`config.mk`:
```
export PLATFORM = asap7
export DESIGN_NAME = debug_dump_tx
export DESIGN_NICKNAME = d
export VERILOG_FILES = /design/src/rtl/debug_dump_tx_pkg.sv /design/src/rtl/debug_dump_tx_serializer.sv /design/src/rtl/debug_dump_tx.sv
export SDC_FILE = /design/constraint.sdc
export NUM_CORES = 1
export LEC_CHECK = 0
export ABC_CLOCK_PERIOD_IN_PS = 2410
export BUFFER_PORTS_ARGS = -buffer_cell BUFx4_ASAP7_75t_R
export CAP_MARGIN = 10
export CORE_MARGIN = 0.5
export CORE_UTILIZATION = 64
export CORNER = TC
export CTS_CLUSTER_DIAMETER = 25
export CTS_CLUSTER_SIZE = 28
export DETAILED_ROUTE_END_ITERATION = 10
export PLACE_DENSITY = 0.88
export SYNTH_ARGS = -nofsm -noshare
export SYNTH_HDL_FRONTEND = slang
export SYNTH_SLANG_ARGS = --single-unit
export TNS_END_PERCENT = 10
```
`constraint.sdc`:
```
# times in ps, capacitances in fF
create_clock -name clk_i -period 2410 [get_ports clk_i]
set_input_delay 723 -clock clk_i [delete_from_list [all_inputs] [get_ports clk_i]]
set_output_delay 723 -clock clk_i [all_outputs]
set_load 1 [all_outputs]
```
`src/rtl/debug_dump_tx_pkg.sv`:
```
// debug_dump_tx_pkg: shared constants, state encodings and byte helper for the debug dump link.
//   HEADER_BYTE  first byte of every frame (excluded from the checksum)
//   FRAME_BYTES  header + PC + INSTR + 32 register words + checksum
//   CNT_W        byte counter width, sized to hold FRAME_BYTES
//   frame_state_e / bit_state_e  frame-level and bit-level FSM encodings
package debug_dump_tx_pkg;

    localparam logic [7:0] HEADER_BYTE = 8'hA5;
    localparam int FRAME_BYTES = 138;
    localparam int CNT_W = $clog2(FRAME_BYTES);

    typedef enum logic [2:0] {
        F_IDLE,
        F_HDR,
        F_PC,
        F_INS,
        F_REGS,
        F_CSUM
    } frame_state_e;

    typedef enum logic [1:0] {
        B_IDLE,
        B_START,
        B_DATA,
        B_STOP
    } bit_state_e;

    // Little-endian byte idx of a 32-bit word.
    function automatic logic [7:0] word_byte(input logic [31:0] w, input logic [1:0] idx);
        logic [31:0] s;
        s = w >> {idx, 3'b000};
        return s[7:0];
    endfunction

endpackage

```
`src/rtl/debug_dump_tx_serializer.sv`:
```
// uart_tx_serializer: 8N1 LSB-first byte serializer with its own baud counter.
//   clk_i      system clock
//   reset_i    asynchronous active-high reset (tx_o returns to 1 at once)
//   byte_in_i  byte to send, taken when load_i & ready_o
//   load_i     load request
//   ready_o    high when idle, or on the last cycle of a stop bit so the next
//              start bit follows with no idle gap
//   stop_o     high on the first cycle of each stop bit
//   tx_o       registered serial line, idles at 1
module uart_tx_serializer
    import debug_dump_tx_pkg::*;
#(
    parameter int BAUD_DIV = 1042
) (
    input  logic       clk_i,
    input  logic       reset_i,
    input  logic [7:0] byte_in_i,
    input  logic       load_i,
    output logic       ready_o,
    output logic       stop_o,
    output logic       tx_o
);

    bit_state_e  state_q, state_d;
    logic [15:0] baud_q, baud_d;
    logic [7:0]  sh_q, sh_d;
    logic [2:0]  bit_q, bit_d;
    logic        tx_q, tx_d;
    logic        tc;

    assign tc = baud_q == 16'(BAUD_DIV - 1);
    assign tx_o = tx_q;

    always_comb begin
        state_d = state_q;
        sh_d    = sh_q;
        bit_d   = bit_q;
        baud_d  = (state_q == B_IDLE || tc) ? '0 : baud_q + 16'd1;
        ready_o = state_q == B_IDLE || (state_q == B_STOP && tc);
        stop_o  = state_q == B_STOP && baud_q == '0;
        if (ready_o && load_i) begin
            state_d = B_START;
            sh_d    = byte_in_i;
        end else if (tc) begin
            unique case (state_q)
                B_START: begin
                    state_d = B_DATA;
                    bit_d   = '0;
                end
                B_DATA: begin
                    sh_d  = sh_q >> 1;
                    bit_d = bit_q + 3'd1;
                    if (bit_q == 3'd7) state_d = B_STOP;
                end
                B_STOP: state_d = B_IDLE;
                default: ;
            endcase
        end
        // Line level is derived from the next state so tx_q lines up with the bit it encodes.
        tx_d = state_d == B_START ? 1'b0 : state_d == B_DATA ? sh_d[0] : 1'b1;
    end

    always_ff @(posedge clk_i or posedge reset_i) begin
        if (reset_i) begin
            state_q <= B_IDLE;
            baud_q  <= '0;
            sh_q    <= '0;
            bit_q   <= '0;
            tx_q    <= 1'b1;
        end else begin
            state_q <= state_d;
            baud_q  <= baud_d;
            sh_q    <= sh_d;
            bit_q   <= bit_d;
            tx_q    <= tx_d;
        end
    end

endmodule

```
`src/rtl/debug_dump_tx.sv`:
```
// debug_dump_tx: streams one processor-state frame (header, PC, instruction,
// registers, XOR checksum) over an 8N1 UART line on a dump request.
//   clk_i       system clock
//   reset_i     asynchronous active-high reset, aborts any frame in flight
//   start_i     dump request, accepted when busy_o is low
//   pc_i        PC, captured on accepted start
//   instr_i     IF/ID instruction, captured on accepted start
//   reg_sel_o   register index requested from the register file
//   reg_data_i  register word for reg_sel_o
//   tx_o        serial line, idles at 1
//   busy_o      high from accepted start until the final stop bit ends
//   done_o      one-cycle pulse on the last cycle of the final stop bit
module debug_dump_tx
    import debug_dump_tx_pkg::*;
#(
    parameter int         BAUD_DIV = 1042,
    parameter int         NUM_REGS = 32,
    parameter logic [7:0] HEADER   = HEADER_BYTE
) (
    input  logic        clk_i,
    input  logic        reset_i,
    input  logic        start_i,
    input  logic [31:0] pc_i,
    input  logic [31:0] instr_i,
    output logic [4:0]  reg_sel_o,
    input  logic [31:0] reg_data_i,
    output logic        tx_o,
    output logic        busy_o,
    output logic        done_o
);

    localparam logic [CNT_W-3:0] LAST_WORD = (CNT_W-2)'(NUM_REGS - 1);
    localparam logic [CNT_W-1:0] REG_LAST  = {LAST_WORD, 2'b11};

    frame_state_e     state_q, state_d;
    logic [CNT_W-1:0] cnt_q, cnt_d;
    logic [31:0]      pc_q, pc_d, ins_q, ins_d, word_q, word_d;
    logic [7:0]       csum_q, csum_d, byte_d;
    logic [4:0]       sel_q, sel_d;
    logic             load, ready, stop, accept;

    assign reg_sel_o = sel_q;

    // state_q names the byte currently on the line; each ready picks the next one.
    always_comb begin
        state_d = state_q;
        cnt_d   = cnt_q;
        pc_d    = pc_q;
        ins_d   = ins_q;
        word_d  = word_q;
        sel_d   = sel_q;
        byte_d  = HEADER;
        load    = 1'b0;
        done_o  = state_q == F_CSUM && ready;
        busy_o  = state_q != F_IDLE && !done_o;
        accept  = start_i && !busy_o;
        // Next register word is latched while the last byte of the current word is in its stop bit.
        if (stop && cnt_q[1:0] == 2'd3 && (state_q == F_INS || state_q == F_REGS)) word_d = reg_data_i;
        if (ready) begin
            load  = 1'b1;
            cnt_d = cnt_q + 1'b1;
            unique case (state_q)
                F_HDR: begin
                    state_d = F_PC;
                    cnt_d   = '0;
                    byte_d  = word_byte(pc_q, 2'd0);
                end
                F_PC: begin
                    if (cnt_q[1:0] == 2'd3) begin
                        state_d = F_INS;
                        cnt_d   = '0;
                        byte_d  = word_byte(ins_q, 2'd0);
                    end else begin
                        byte_d = word_byte(pc_q, cnt_d[1:0]);
                    end
                end
                F_INS: begin
                    if (cnt_q[1:0] == 2'd3) begin
                        state_d = F_REGS;
                        cnt_d   = '0;
                        byte_d  = word_byte(word_q, 2'd0);
                    end else begin
                        byte_d = word_byte(ins_q, cnt_d[1:0]);
                        if (cnt_d[1:0] == 2'd3) sel_d = '0;
                    end
                end
                F_REGS: begin
                    if (cnt_q == REG_LAST) begin
                        state_d = F_CSUM;
                        byte_d  = csum_q;
                    end else begin
                        byte_d = word_byte(word_q, cnt_d[1:0]);
                        if (cnt_d[1:0] == 2'd3 && cnt_d[CNT_W-1:2] != LAST_WORD)
                            sel_d = 5'(cnt_d[CNT_W-1:2] + 1'b1);
                    end
                end
                default: begin
                    // Idle, or checksum just finished: only a new request keeps the line busy.
                    load    = accept;
                    state_d = accept ? F_HDR : F_IDLE;
                    cnt_d   = '0;
                end
            endcase
        end
        if (accept) begin
            pc_d  = pc_i;
            ins_d = instr_i;
        end
        csum_d = accept ? '0 :
                 (load && (state_d == F_PC || state_d == F_INS || state_d == F_REGS)) ? csum_q ^ byte_d :
                 csum_q;
    end

    always_ff @(posedge clk_i or posedge reset_i) begin
        if (reset_i) begin
            state_q <= F_IDLE;
            cnt_q   <= '0;
            pc_q    <= '0;
            ins_q   <= '0;
            word_q  <= '0;
            csum_q  <= '0;
            sel_q   <= '0;
        end else begin
            state_q <= state_d;
            cnt_q   <= cnt_d;
            pc_q    <= pc_d;
            ins_q   <= ins_d;
            word_q  <= word_d;
            csum_q  <= csum_d;
            sel_q   <= sel_d;
        end
    end

    uart_tx_serializer #(
        .BAUD_DIV(BAUD_DIV)
    ) u_ser (
        .clk_i    (clk_i),
        .reset_i  (reset_i),
        .byte_in_i(byte_d),
        .load_i   (load),
        .ready_o  (ready),
        .stop_o   (stop),
        .tx_o     (tx_o)
    );

endmodule

```
Yosys cells after proc, flatten, opt, wreduce, memory -nomap -nowiden:

Index checks and enable logic that the tools add are counted.
Widths: inputs -> output; s select.

* add/subtract/negate cells: 4
* eq/ne operators: 23
* shifts and indexed selects: 3
* muxes and demuxes: 33
* bitwise logic cells: 2
* reduce and logical (&&, ||, !) cells: 30

Operator list (number)
* $shr 32x5->8: 3
* $mux 8: 10
* $pmux 8 s4: 1
* $mux 5: 4
* $add 16x1->16 const B: 1
* $eq 16x11->1 const B: 1
* $logic_not 16->1: 1
* $mux 16: 1
* $pmux 8 s2: 1
* $eq 3x2->1 const B: 4
* $eq 3x3->1 const B: 4
* $mux 3: 4
* $pmux 3 s4: 1
* $eq 2x2->1 const B: 5
* $logic_and 1x1->1: 10
* $pmux 5 s2: 1
* $reduce_bool 2->1: 5
* $add 8x1->8 const B: 1
* $eq 8x7->1 const B: 1
* $xor 8x8->8: 1
* $mux 2: 3
* $ne 6x5->1 const B: 1
* $pmux 2 s3: 1
* $pmux 3 s2: 1
* 17 further kinds: 29

* register bits after elaboration: 150
* logic and storage cells: 108

Depth between registers and ports, before layout:

Gate-level depths: netlist of run 1.

* depth after elaboration: 17
* depth in mapped cells: 11
* mapped depth without buffers: 8

Hierarchy:

From an unflattened synthesis of run 1, not the netlist that was laid out.

* cells, all modules: 827
* area, all modules: 122.472 um^2

By module, submodules not included
* debug_dump_tx: times used 1, cells each 668, area each 98.707 um^2, seq. area each 45.490 um^2
* uart_tx_serializer: times used 1, cells each 159, area each 23.765 um^2, seq. area each 11.372 um^2

Worst setup path before layout of run 1:

Ideal clock, no wire load.

* path kind: reg-to-output
* start point: register u_ser.baud_q[2]
* end point: output port busy_o
* data arrival time: 282.0 ps
* path slack: 1405.0 ps
* stages on the path, launching flop included: 7
* buffers on the path: 1
* path through: DFFASRHQNx1 > AND5x1 > AND5x1 > AOI21x1 > BUFx2 > OR3x1 > AO21x1

* cells in the longest elaborated chain, start to end: 6

Ends and longest elaborated chain
* start, declared: RTL line debug_dump_tx_serializer.sv:25 `logic [15:0] baud_q, baud_d;`
* start signal, assigned: RTL line debug_dump_tx_serializer.sv:72 `baud_q <= baud_d;`
* $eq 16x11->1: RTL line debug_dump_tx_serializer.sv:31 `assign tc = baud_q == 16'(BAUD_DIV - 1);`
* $logic_and 1x1->1: RTL line debug_dump_tx_serializer.sv:39 `ready_o = state_q == B_IDLE || (state_q == B_STOP && tc);`
* $logic_or 1x1->1: RTL line debug_dump_tx_serializer.sv:39
* $logic_and 1x1->1: RTL line debug_dump_tx.sv:54 `done_o = state_q == F_CSUM && ready;`
* $logic_not 1->1: RTL line debug_dump_tx.sv:55 `busy_o = state_q != F_IDLE && !done_o;`
* $logic_and 1x1->1: RTL line debug_dump_tx.sv:55
* end, declared: RTL line debug_dump_tx.sv:28 `output logic busy_o,`

No other way between the ends.

Worst setup path after layout of run 1:

* start point: register u_ser.baud_q[1]
* end point: output port busy_o

Same word-level chain as after synthesis.

==> flow_metrics.tcl, run 1 <==
set metrics [dict create \
    worst_pin_slew_ps 266.4 \
    fin_cells 1153 \
    startpoint "u_ser.baud_q[1]" \
    vias 8455 \
    crit_chain "AND5x1 > AND5x1 > AOI21x1 > OR3x1 > AO21x1 > BUFx4" \
    firstDrtPassIters 4 \
    fmax_ghz 0.8833 \
    htreeDepth 4 \
    synthToLayoutAreaGrowth_pct 18.54 \
    cts_tree "done" \
    grt_max_degree 101 \
    die_h_um 14.65 \
    rsz0062_at_grt "false" \
    cts_sinks 150 \
    postCtsSetupBuffers 0 \
    worst-path-stages 6 \
    rr_endpoint "ins_q[11]" \
    maxSlewHeadroom_pct 16.75 \
    diodes 0 \
    nets 1140 \
    hold_viol 0 \
    numCtsBuffers 17 \
    post_drt_wl_per_cell_um 1.998 \
    grt-ovfl-total 0 \
    cp-start-kind "flop" \
    clk_pin_slew_ps 16 \
    drt_iter0_drc 402 \
    slowest_stage "DFFASRHQNx1" \
    cap_viol_max_count 0 \
    drv_slew 0 \
    ys_types 34 \
    path_class "reg2out" \
    final_antenna_net_count 0 \
    clk_latency_ps 85 \
    track_usage_pct 13.60 \
    fin_area_um2 141.4 \
    yosysWarnings 1 \
    power_density_nw_per_um2 881.3 \
    outcome "complete, no violations" \
    dieArea_um2 214.7 \
    drive_above_1_share_pct 36.47 \
    worst_path_most_repeated_cell "AND5x1" \
    ctsResizeCount 0 \
    end_kind "output port" \
    crit_end "busy_o" \
    ys_ff_latch 150 \
    core_um2 183.7 \
    boundaryPins 107 \
    drc 0 \
    rows 50 \
    post-route-min-period_ps 1132 \
    reg2reg_from "u_ser.baud_q[0]" \
    critical_path.top_delay_family "simple AND/OR/NAND/NOR gates" \
    dp.cells 1122 \
    fin_setup_tns_ps 0 \
    hold_path.class "reg2reg" \
    syn_area_per_cell_um2 0.1464 \
    crit_arrival_ps 409 \
    synth_cells 815 \
    cp_max_fo 14 \
    cts_buffer_depth 2 \
    grt_pass1_wl_um 3701 \
    routed_wl_um 2304 \
    total_leakage_power_nw 126.6 \
    vias_per_cell 7.333 \
    setup_slack_ps 1278 \
    rrSetupSlack_ps 1824 \
    syn-cell-area_um2 119.3 \
    period_share_pct 46.98 \
    setup_viol 0 \
    pre_cts_ws_ps 1274 \
    required_ps 1687 \
    nFillCells 921 \
    place_area_um2 136.1 \
    gp_congestion 0.5811 \
    die_x_um 14.65 \
    ys_seq_area_share_pct 47.66 \
    initial_core_util_pct 64.94 \
    hpwl_um 1606 \
    cts_root_buf "BUFx4" \
    path_buf_inv 1 \
    cts_hold_buf 0 \
    cp_slowest_stage_delay_ps 82 \
    skew_ps 6.256 \
    ir_drop_uv 458.4 \
    reg2reg_depth 6 \
    portBuffers 106 \
    grt_pass1_vias 7669 \
]
synth_stat cells:
library cell | n | area [µm²]
AND2x2 | 39 | 3.412
AND2x4 | 1 | 0.1458
AND3x1 | 25 | 2.187
AND4x1 | 9 | 0.9185
AND5x1 | 6 | 0.6998
AO21x1 | 41 | 3.587
AO221x1 | 15 | 2.187
AO22x1 | 2 | 0.2624
AO32x1 | 3 | 0.3499
AOI211x1 | 5 | 0.8748
AOI21x1 | 5 | 0.5832
BUFx2 | 51 | 3.718
BUFx3 | 1 | 0.08748
BUFx4f | 1 | 0.1166
DFFASRHQNx1 | 150 | 56.86
INVx1 | 48 | 2.100
NAND2x1 | 130 | 11.37
NAND3x1 | 1 | 0.1604
NOR2x1 | 24 | 2.100
NOR3x1 | 3 | 0.4811
OA211x2 | 26 | 3.033
OA21x2 | 126 | 12.86
OA222x2 | 3 | 0.5249
OA31x2 | 1 | 0.2187
OA33x2 | 1 | 0.1458
OAI21x1 | 14 | 1.633
OAI22x1 | 6 | 0.8748
OR2x2 | 33 | 2.887
OR3x1 | 20 | 1.750
OR4x1 | 10 | 1.021
OR5x1 | 3 | 0.3499
TIEHIx1 | 1 | 0.04374
XNOR2x2 | 9 | 1.443
XOR2x2 | 2 | 0.3208
kinds of logic after synthesis:
| group | synth area share, % |
|---|---|
| XOR/XNOR | 1.479 |
| AND/OR/NAND/NOR | 23.04 |
| AO/OA/AOI/OAI | 22.74 |
| other | 0.03666 |
| buffers and inverters | 5.047 |
| flip-flops | 47.66 |
placed cells by master, fill, tap and decap left out, types with 5 or more instances in the layout:
master,instances
BUFx3,5
XNOR2x2,9
INVx1,47
OR3x1,20
OA21x2,126
INVx4,6
NOR2x1,24
OAI22x1,6
AOI211x1,5
OR4x1,10
AND3x1,25
OAI21x1,14
AND2x2,39
OR2x2,33
BUFx10,17
AO221x1,15
AO21x1,41
DFFASRHQNx1,150
AND5x1,6
NAND2x1,130
AOI21x1,5
BUFx4,107
OA211x2,26
AND4x1,9
TIEHIx1,150
layout make-up:
cell class / count / area (µm²) / area share [%]
Multi-Input combinational cell: 563 / 56.38 / 39.87
Tie cell: 150 / 6.561 / 4.639
Clock buffer: 19 / 3.747 / 2.649
Tap cell: 100 / 2.916 / 2.062
Sequential cell: 150 / 56.86 / 40.21
Clock inverter: 12 / 1.560 / 1.103
Timing Repair Buffer: 111 / 11.26 / 7.959
Inverter: 48 / 2.143 / 1.515
worst register-to-register path: cells and delay by family, from the launching register on:
kind	cells	stage delay (ps)
AO/OA/AOI/OAI	3	261
buffers and inverters	1	145
flip-flops	1	91
AND/OR/NAND/NOR	2	69
how the worst min path moves through the flow:
| stage | start | slack [ps] | depth (start not counted) | to |
|---|---|---|---|---|
| 3_5_place_dp | reg_sel_o[2] | 57 | 1 | reg_sel_o[2] |
| 6_report | reg_sel_o[2] | 57 | 1 | reg_sel_o[2] |
| 3_3_place_gp | reg_sel_o[2] | 57 | 1 | reg_sel_o[2] |
| 2_1_floorplan | reg_sel_o[2] | 55 | 1 | reg_sel_o[2] |
| 5_1_grt | reg_sel_o[2] | 59 | 1 | reg_sel_o[2] |
| 4_1_cts | reg_sel_o[2] | 57 | 1 | reg_sel_o[2] |
layer usage:
layer / wire length (µm) / GRT usage (%) / vias to the layer above
M4: 259 / 3.299 / 83
M3: 1252 / 29.04 / 627
M2: 742 / 31.43 / 4638
M6: 0 / 0 / 0
M7: 0 / 0 / -
M1: - / - / 3105
M5: 50 / 2.866 / 2
flip-flops by register name, summed over array words and instances (netlist names):
register       cells
ins_q             32
state_q            3
csum_q             8
u_ser.tx_o         1
cnt_q              8
u_ser.sh_q         8
u_ser.state_q      2
reg_sel_o          5
word_q            32
u_ser.bit_q        3
pc_q              32
u_ser.baud_q      16
power by group:
group / total [mW] / internal, mW / switching (mW)
clock: 0.0657 / 0.0348 / 0.0309
sequential: 0.0512 / 0.0512 / 0
combinational: 0.00779 / 0.00370 / 0.00400
total: 0.125 / 0.0896 / 0.0349
through the flow:
step	power (mW)	hold WS, ps	util [%]
final	0.1246	56.65	76.98
after global routing	0.1277	59.01	76.98
after CTS	0.1247	56.70	76.98
after detailed placement	0.06021	57.16	74.10
after global placement	0.06021	56.84	74.10
after floorplan	0.05575	54.73	-
Note: power is estimated with default switching activity, not from simulation.
==> run 2: changes to the inputs <==
--- a/config.mk
+++ b/config.mk
@@ -5,16 +5,16 @@
 export SDC_FILE = /design/constraint.sdc
 export NUM_CORES = 1
 export LEC_CHECK = 0
-export ABC_CLOCK_PERIOD_IN_PS = 2410
+export ABC_CLOCK_PERIOD_IN_PS = 1073
 export BUFFER_PORTS_ARGS = -buffer_cell BUFx4_ASAP7_75t_R
 export CAP_MARGIN = 10
 export CORE_MARGIN = 0.5
-export CORE_UTILIZATION = 64
+export CORE_UTILIZATION = 59
 export CORNER = TC
 export CTS_CLUSTER_DIAMETER = 25
 export CTS_CLUSTER_SIZE = 28
 export DETAILED_ROUTE_END_ITERATION = 10
-export PLACE_DENSITY = 0.88
+export PLACE_DENSITY = 0.82
 export SYNTH_ARGS = -nofsm -noshare
 export SYNTH_HDL_FRONTEND = slang
 export SYNTH_SLANG_ARGS = --single-unit
==> constraint.sdc (replaced) <==
# times in ps, capacitances in fF
create_clock -name clk_i -period 1073 [get_ports clk_i]
set_input_delay 321.9 -clock clk_i [delete_from_list [all_inputs] [get_ports clk_i]]
set_output_delay 321.9 -clock clk_i [all_outputs]
set_load 1 [all_outputs]
==> run 2 against run 1 <==
Against the previous run: via count up 0.59%; setup slack got worse by 930 ps; routed wire length rose by 3.3%; non-clock buffer count rose by 3; combinational power up 120%; clock-buffer cell count up 1; final cell count rose by 0.61%; global-route usage fell by 0.77 points; core utilization down 5.0 points; critical endpoint is now done_o; largest power group unchanged.
==> flow_metrics.tcl, run 2 (synthesis gave the netlist of run 1 again) <==
set metrics [dict create \
    die_x_um 15.22 \
    maxSlewHeadroom_pct 28.92 \
    cts_root_buf "BUFx4" \
    post-route-min-period_ps 727.8 \
    firstDrtPassIters 4 \
    slowest_stage "DFFASRHQNx1" \
    rows 52 \
    cts_sinks 150 \
    post_drt_wl_per_cell_um 2.053 \
    cap_viol_max_count 0 \
    cp-start-kind "flop" \
    dp.cells 1127 \
    drive_above_1_share_pct 36.65 \
    ctsResizeCount 0 \
    track_usage_pct 12.83 \
    final_antenna_net_count 0 \
    critical_path.top_delay_family "simple AND/OR/NAND/NOR gates" \
    rrSetupSlack_ps 580 \
    hpwl_um 1640 \
    top_regs "ins_q: 32 flops, pc_q: 32 flops, word_q: 32 flops" \
    fin_area_um2 143.0 \
    reg2reg_from "cnt_q[0]" \
    cts_hold_buf 0 \
    rsz0062_at_grt "false" \
    vias 8505 \
    required_ps 751 \
    cts_tree "done" \
    cts_buffer_depth 2 \
    grt-ovfl-total 0 \
    setup_slack_ps 345.2 \
    end_kind "output port" \
    initial_core_util_pct 60.06 \
    cp_max_fo 14 \
    boundaryPins 107 \
    crit_chain "AND5x1 > AND5x1 > AO21x1 > AND4x1 > BUFx4" \
    grt_max_degree 137 \
    fmax_ghz 1.374 \
    diodes 0 \
    htreeDepth 4 \
    grt_pass1_wl_um 3747 \
    clk_pin_slew_ps 16 \
    fin_cells 1160 \
    skew_ps 5.680 \
    nets 1143 \
    worst_pin_slew_ps 227.5 \
    drt_iter0_drc 360 \
    synthToLayoutAreaGrowth_pct 19.82 \
    drv_slew 0 \
    final_util_pct 71.97 \
    die_h_um 15.22 \
    worst_path_most_repeated_cell "AND5x1" \
    crit_arrival_ps 406 \
    startpoint "u_ser.baud_q[1]" \
    numCtsBuffers 17 \
    hold_path.class "reg2reg" \
    ir_drop_uv 1340 \
    hold_viol 0 \
    reg2reg_depth 9 \
    routed_wl_um 2381 \
    cp_slowest_stage_delay_ps 81 \
    power_density_nw_per_um2 1990 \
    portBuffers 106 \
    setup_viol 0 \
    postCtsSetupBuffers 0 \
    worst-path-stages 5 \
    outcome "complete, no violations" \
    clk_latency_ps 85 \
    vias_per_cell 7.332 \
    place_area_um2 136.4 \
    pre_cts_ws_ps 434.1 \
    path_buf_inv 1 \
    layout_common_cells "DFFASRHQNx1, TIEHIx1, NAND2x1, OA21x2, BUFx4" \
    fin_setup_tns_ps 0 \
    total_leakage_power_nw 130.3 \
    path_class "reg2out" \
    grt_pass1_vias 7701 \
    period_share_pct 67.83 \
    crit_end "done_o" \
    core_um2 198.6 \
    gp_congestion 0.5825 \
    rr_endpoint "word_q[0]" \
    drc 0 \
    dieArea_um2 231.6 \
]
## run 2: cell type report
type                            instances  area, µm²
Clock buffer                           20      3.951
Tap cell                              104      3.033
Timing Repair Buffer                  114      12.33
Inverter                               48      2.143
Fill cell                            1017      55.68
Multi-Input combinational cell        563      56.38
Sequential cell                       150      56.86
Tie cell                              150      6.561
Clock inverter                         11      1.691
## run 2: per-layer routing
layer	wire, µm	GRT usage, %
M3	1269	26.90
M6	0	0
M2	816	30.32
M7	0	0
M5	56	2.623
M4	239	3.027
## run 2: report_power, final
group	internal, mW	switching [mW]
registers	0.115	0
clock network	0.0817	0.0704
logic	0.00838	0.00898
total	0.205	0.0794
## run 2: worst reg2reg max path: stages (launching register included)
cell         delay [ps]
DFFASRHQNx1          85
BUFx3                57
NOR2x1               66
AND3x1               37
AND4x1               34
NAND2x1              10
OR2x2                24
BUFx3                58
NAND2x1              76
OA21x2               27
## run 2: per-stage QoR
stage | power [mW] | hold WS [ps]
floorplan | 0.1251 | 54.73
global placement | 0.1352 | 56.44
detailed placement | 0.1352 | 57.45
CTS | 0.2849 | 57.03
global route | 0.2915 | 58.45
finish | 0.2845 | 56.19
## run 2: how the worst min path moves through the flow
stage | startpoint | end | slack (ps) | depth (start not counted)
2_1_floorplan | reg_sel_o[2] | reg_sel_o[2] | 55 | 1
3_3_place_gp | reg_sel_o[2] | reg_sel_o[2] | 56 | 1
3_5_place_dp | reg_sel_o[2] | reg_sel_o[2] | 57 | 1
4_1_cts | reg_sel_o[2] | reg_sel_o[2] | 57 | 1
5_1_grt | reg_sel_o[2] | reg_sel_o[2] | 58 | 1
6_report | reg_sel_o[2] | reg_sel_o[2] | 56 | 1
==> run 3: changes to the inputs <==
--- a/config.mk
+++ b/config.mk
@@ -5,7 +5,7 @@
 export SDC_FILE = /design/constraint.sdc
 export NUM_CORES = 1
 export LEC_CHECK = 0
-export ABC_CLOCK_PERIOD_IN_PS = 1073
+export ABC_CLOCK_PERIOD_IN_PS = 700
 export BUFFER_PORTS_ARGS = -buffer_cell BUFx4_ASAP7_75t_R
 export CAP_MARGIN = 10
 export CORE_MARGIN = 0.5
==> constraint.sdc (replaced) <==
# times in ps, capacitances in fF
create_clock -name clk_i -period 700 [get_ports clk_i]
set_input_delay 210 -clock clk_i [delete_from_list [all_inputs] [get_ports clk_i]]
set_output_delay 210 -clock clk_i [all_outputs]
set_load 1 [all_outputs]
==> run 3 against run 2 <==
Against the previous run: setup slack got worse by 260 ps; core utilization decreased by 0.59 points; power increased by 51%; cell area decreased by 0.83%; critical path depth increased by 1; critical endpoint is now busy_o; largest cell class unchanged; largest power group unchanged.
==> flow_metrics.tcl, run 3 (synthesis gave the netlist of run 1 again) <==
set metrics [dict create \
    reg2reg_depth 8 \
    reg2reg_from "cnt_q[0]" \
    synthToLayoutAreaGrowth_pct 18.83 \
    diodes 0 \
    multiInputGateArea_um2 56.38 \
    grt_pass1_wl_um 3727 \
    track_usage_pct 12.66 \
    seqPwrFrac_pct 41.0 \
    m3_length_um 1184 \
    required_ps 490 \
    htreeDepth 4 \
    cts_root_buf "BUFx4" \
    p_sw_uw 122.2 \
    post-route-min-period_ps 612.5 \
    drive_above_1_share_pct 36.71 \
    drc 0 \
    core_um2 198.6 \
    slowest_stage "DFFASRHQNx1" \
    fin_setup_tns_ps 0 \
    cp_max_fo 14 \
    outcome "complete, no violations" \
    cts_hold_buf 0 \
    nets 1143 \
    maxSlewHeadroom_pct 25.53 \
    rsz0062_at_grt "false" \
    internal-power_uw 307.1 \
    seqCellArea_um2 56.86 \
    place_area_um2 136.7 \
    worst_path_most_repeated_cell "AND5x1" \
    dieArea_um2 231.6 \
    die_x_um 15.22 \
    total_leakage_power_nw 127.7 \
    cap_viol_max_count 0 \
    ctsResizeCount 0 \
    clk_pin_slew_ps 17 \
    setup_viol 0 \
    clockPowerShare_pct 52.8 \
    holdPathEnd "reg_sel_o[2]" \
    combPwrFrac_pct 6.2 \
    drt_iter0_drc 277 \
    wl_m2_um 840 \
    nFillCells 1033 \
    firstDrtPassIters 4 \
    drv_slew 0 \
    fin_area_um2 141.8 \
    top_regs "ins_q: 32 flops, pc_q: 32 flops, word_q: 32 flops" \
    hp-start "reg_sel_o[2]" \
    grt-ovfl-total 0 \
    hpwl_um 1664 \
    layout_common_cells "DFFASRHQNx1, TIEHIx1, NAND2x1, OA21x2, BUFx4" \
    rr_endpoint "csum_q[3]" \
    switching_share_pct 28.46 \
    routed_wl_um 2323 \
    worstHoldPathCells 1 \
    die_h_um 15.22 \
    period_share_pct 87.50 \
    path_class "reg2out" \
    cts_buffer_depth 2 \
    critical_path.top_delay_family "simple AND/OR/NAND/NOR gates" \
    numCtsBuffers 17 \
    rows 52 \
    grt_pass1_vias 7772 \
    cts_tree "done" \
    post_drt_wl_per_cell_um 2.001 \
    vias_per_cell 7.209 \
    end_kind "output port" \
    skew_ps 7.832 \
    portBuffers 106 \
    initial_core_util_pct 60.06 \
    crit_chain "AND5x1 > AND5x1 > AOI21x1 > OR3x1 > AO21x1 > BUFx4" \
    vias 8370 \
    final_antenna_net_count 0 \
    postCtsSetupBuffers 0 \
    boundaryPins 107 \
    cts_sinks 150 \
    wl_m4_um 235 \
    cp-start-kind "flop" \
    path_buf_inv 1 \
    hold_path.class "reg2reg" \
    cp_slowest_stage_delay_ps 81 \
    hold_viol 0 \
    crit_arrival_ps 403 \
    gp_congestion 0.5850 \
    clk_latency_ps 87 \
    rrSetupSlack_ps 200 \
    ir_drop_uv 1626 \
    power_density_nw_per_um2 3029 \
    worst_pin_slew_ps 238.3 \
    grt_max_degree 78 \
    fmax_ghz 1.633 \
]
## run 3: cell types whose count changed in the layout (fill, tap and decap cells not counted), sizes merged
cell | previous run | this run
INV | 56 | 59
CKINVDC | 3 | 1
## run 3: stage by stage
step | power, mW | hold slack (ps) | cells | utilization (%) | setup WS (ps)
floorplan | 0.1909 | 54.73 | 964 | - | 203.7
global placement | 0.2072 | 56.88 | 1129 | 68.81 | 180.9
finish | 0.4295 | 56.76 | 1161 | 71.37 | 87.48
CTS | 0.4301 | 56.68 | 1161 | 71.37 | 87.53
global route | 0.4391 | 59.34 | 1161 | 71.37 | 73.32
detailed placement | 0.2072 | 57.12 | 1129 | 68.81 | 178.1
## run 3: per-layer routing
| metal | up-vias | GRT usage (%) | share of wire (%) |
|---|---|---|---|
| M7 | - | 0 | 0 |
| M6 | 0 | 0 | 0 |
| M5 | 0 | 2.962 | 2.7 |
| M4 | 84 | 2.821 | 10 |
| M3 | 550 | 25.54 | 51 |
| M2 | 4624 | 31.04 | 36 |
| M1 | 3112 | - | - |
## run 3: final cells by class
type / count / share of cell area [%]
multi-input cells: 563 / 39.77
repair buffers: 114 / 8.248
clock inverters: 12 / 0.9770
well taps: 104 / 2.139
tie cells: 150 / 4.628
clock buffers: 20 / 2.622
flip-flops and latches: 150 / 40.11
inverters: 48 / 1.512
## run 3: worst max-delay path by stage
stage | startpoint | cells past startpoint | end
floorplan | reset_i | 1 | u_ser.tx_o
global placement | u_ser.baud_q[1] | 6 | busy_o
detailed placement | u_ser.baud_q[1] | 6 | busy_o
CTS | u_ser.baud_q[1] | 6 | busy_o
global route | u_ser.baud_q[1] | 6 | busy_o
finish | u_ser.baud_q[1] | 6 | busy_o
## run 3: power groups by stage
stage	registers [mW]	logic (mW)	clock network [mW]
CTS	0.176	0.0266	0.227
finish	0.176	0.0267	0.227
global placement	0.181	0.0265	0
floorplan	0.181	0.00975	0
global route	0.176	0.0283	0.235
detailed placement	0.181	0.0265	0
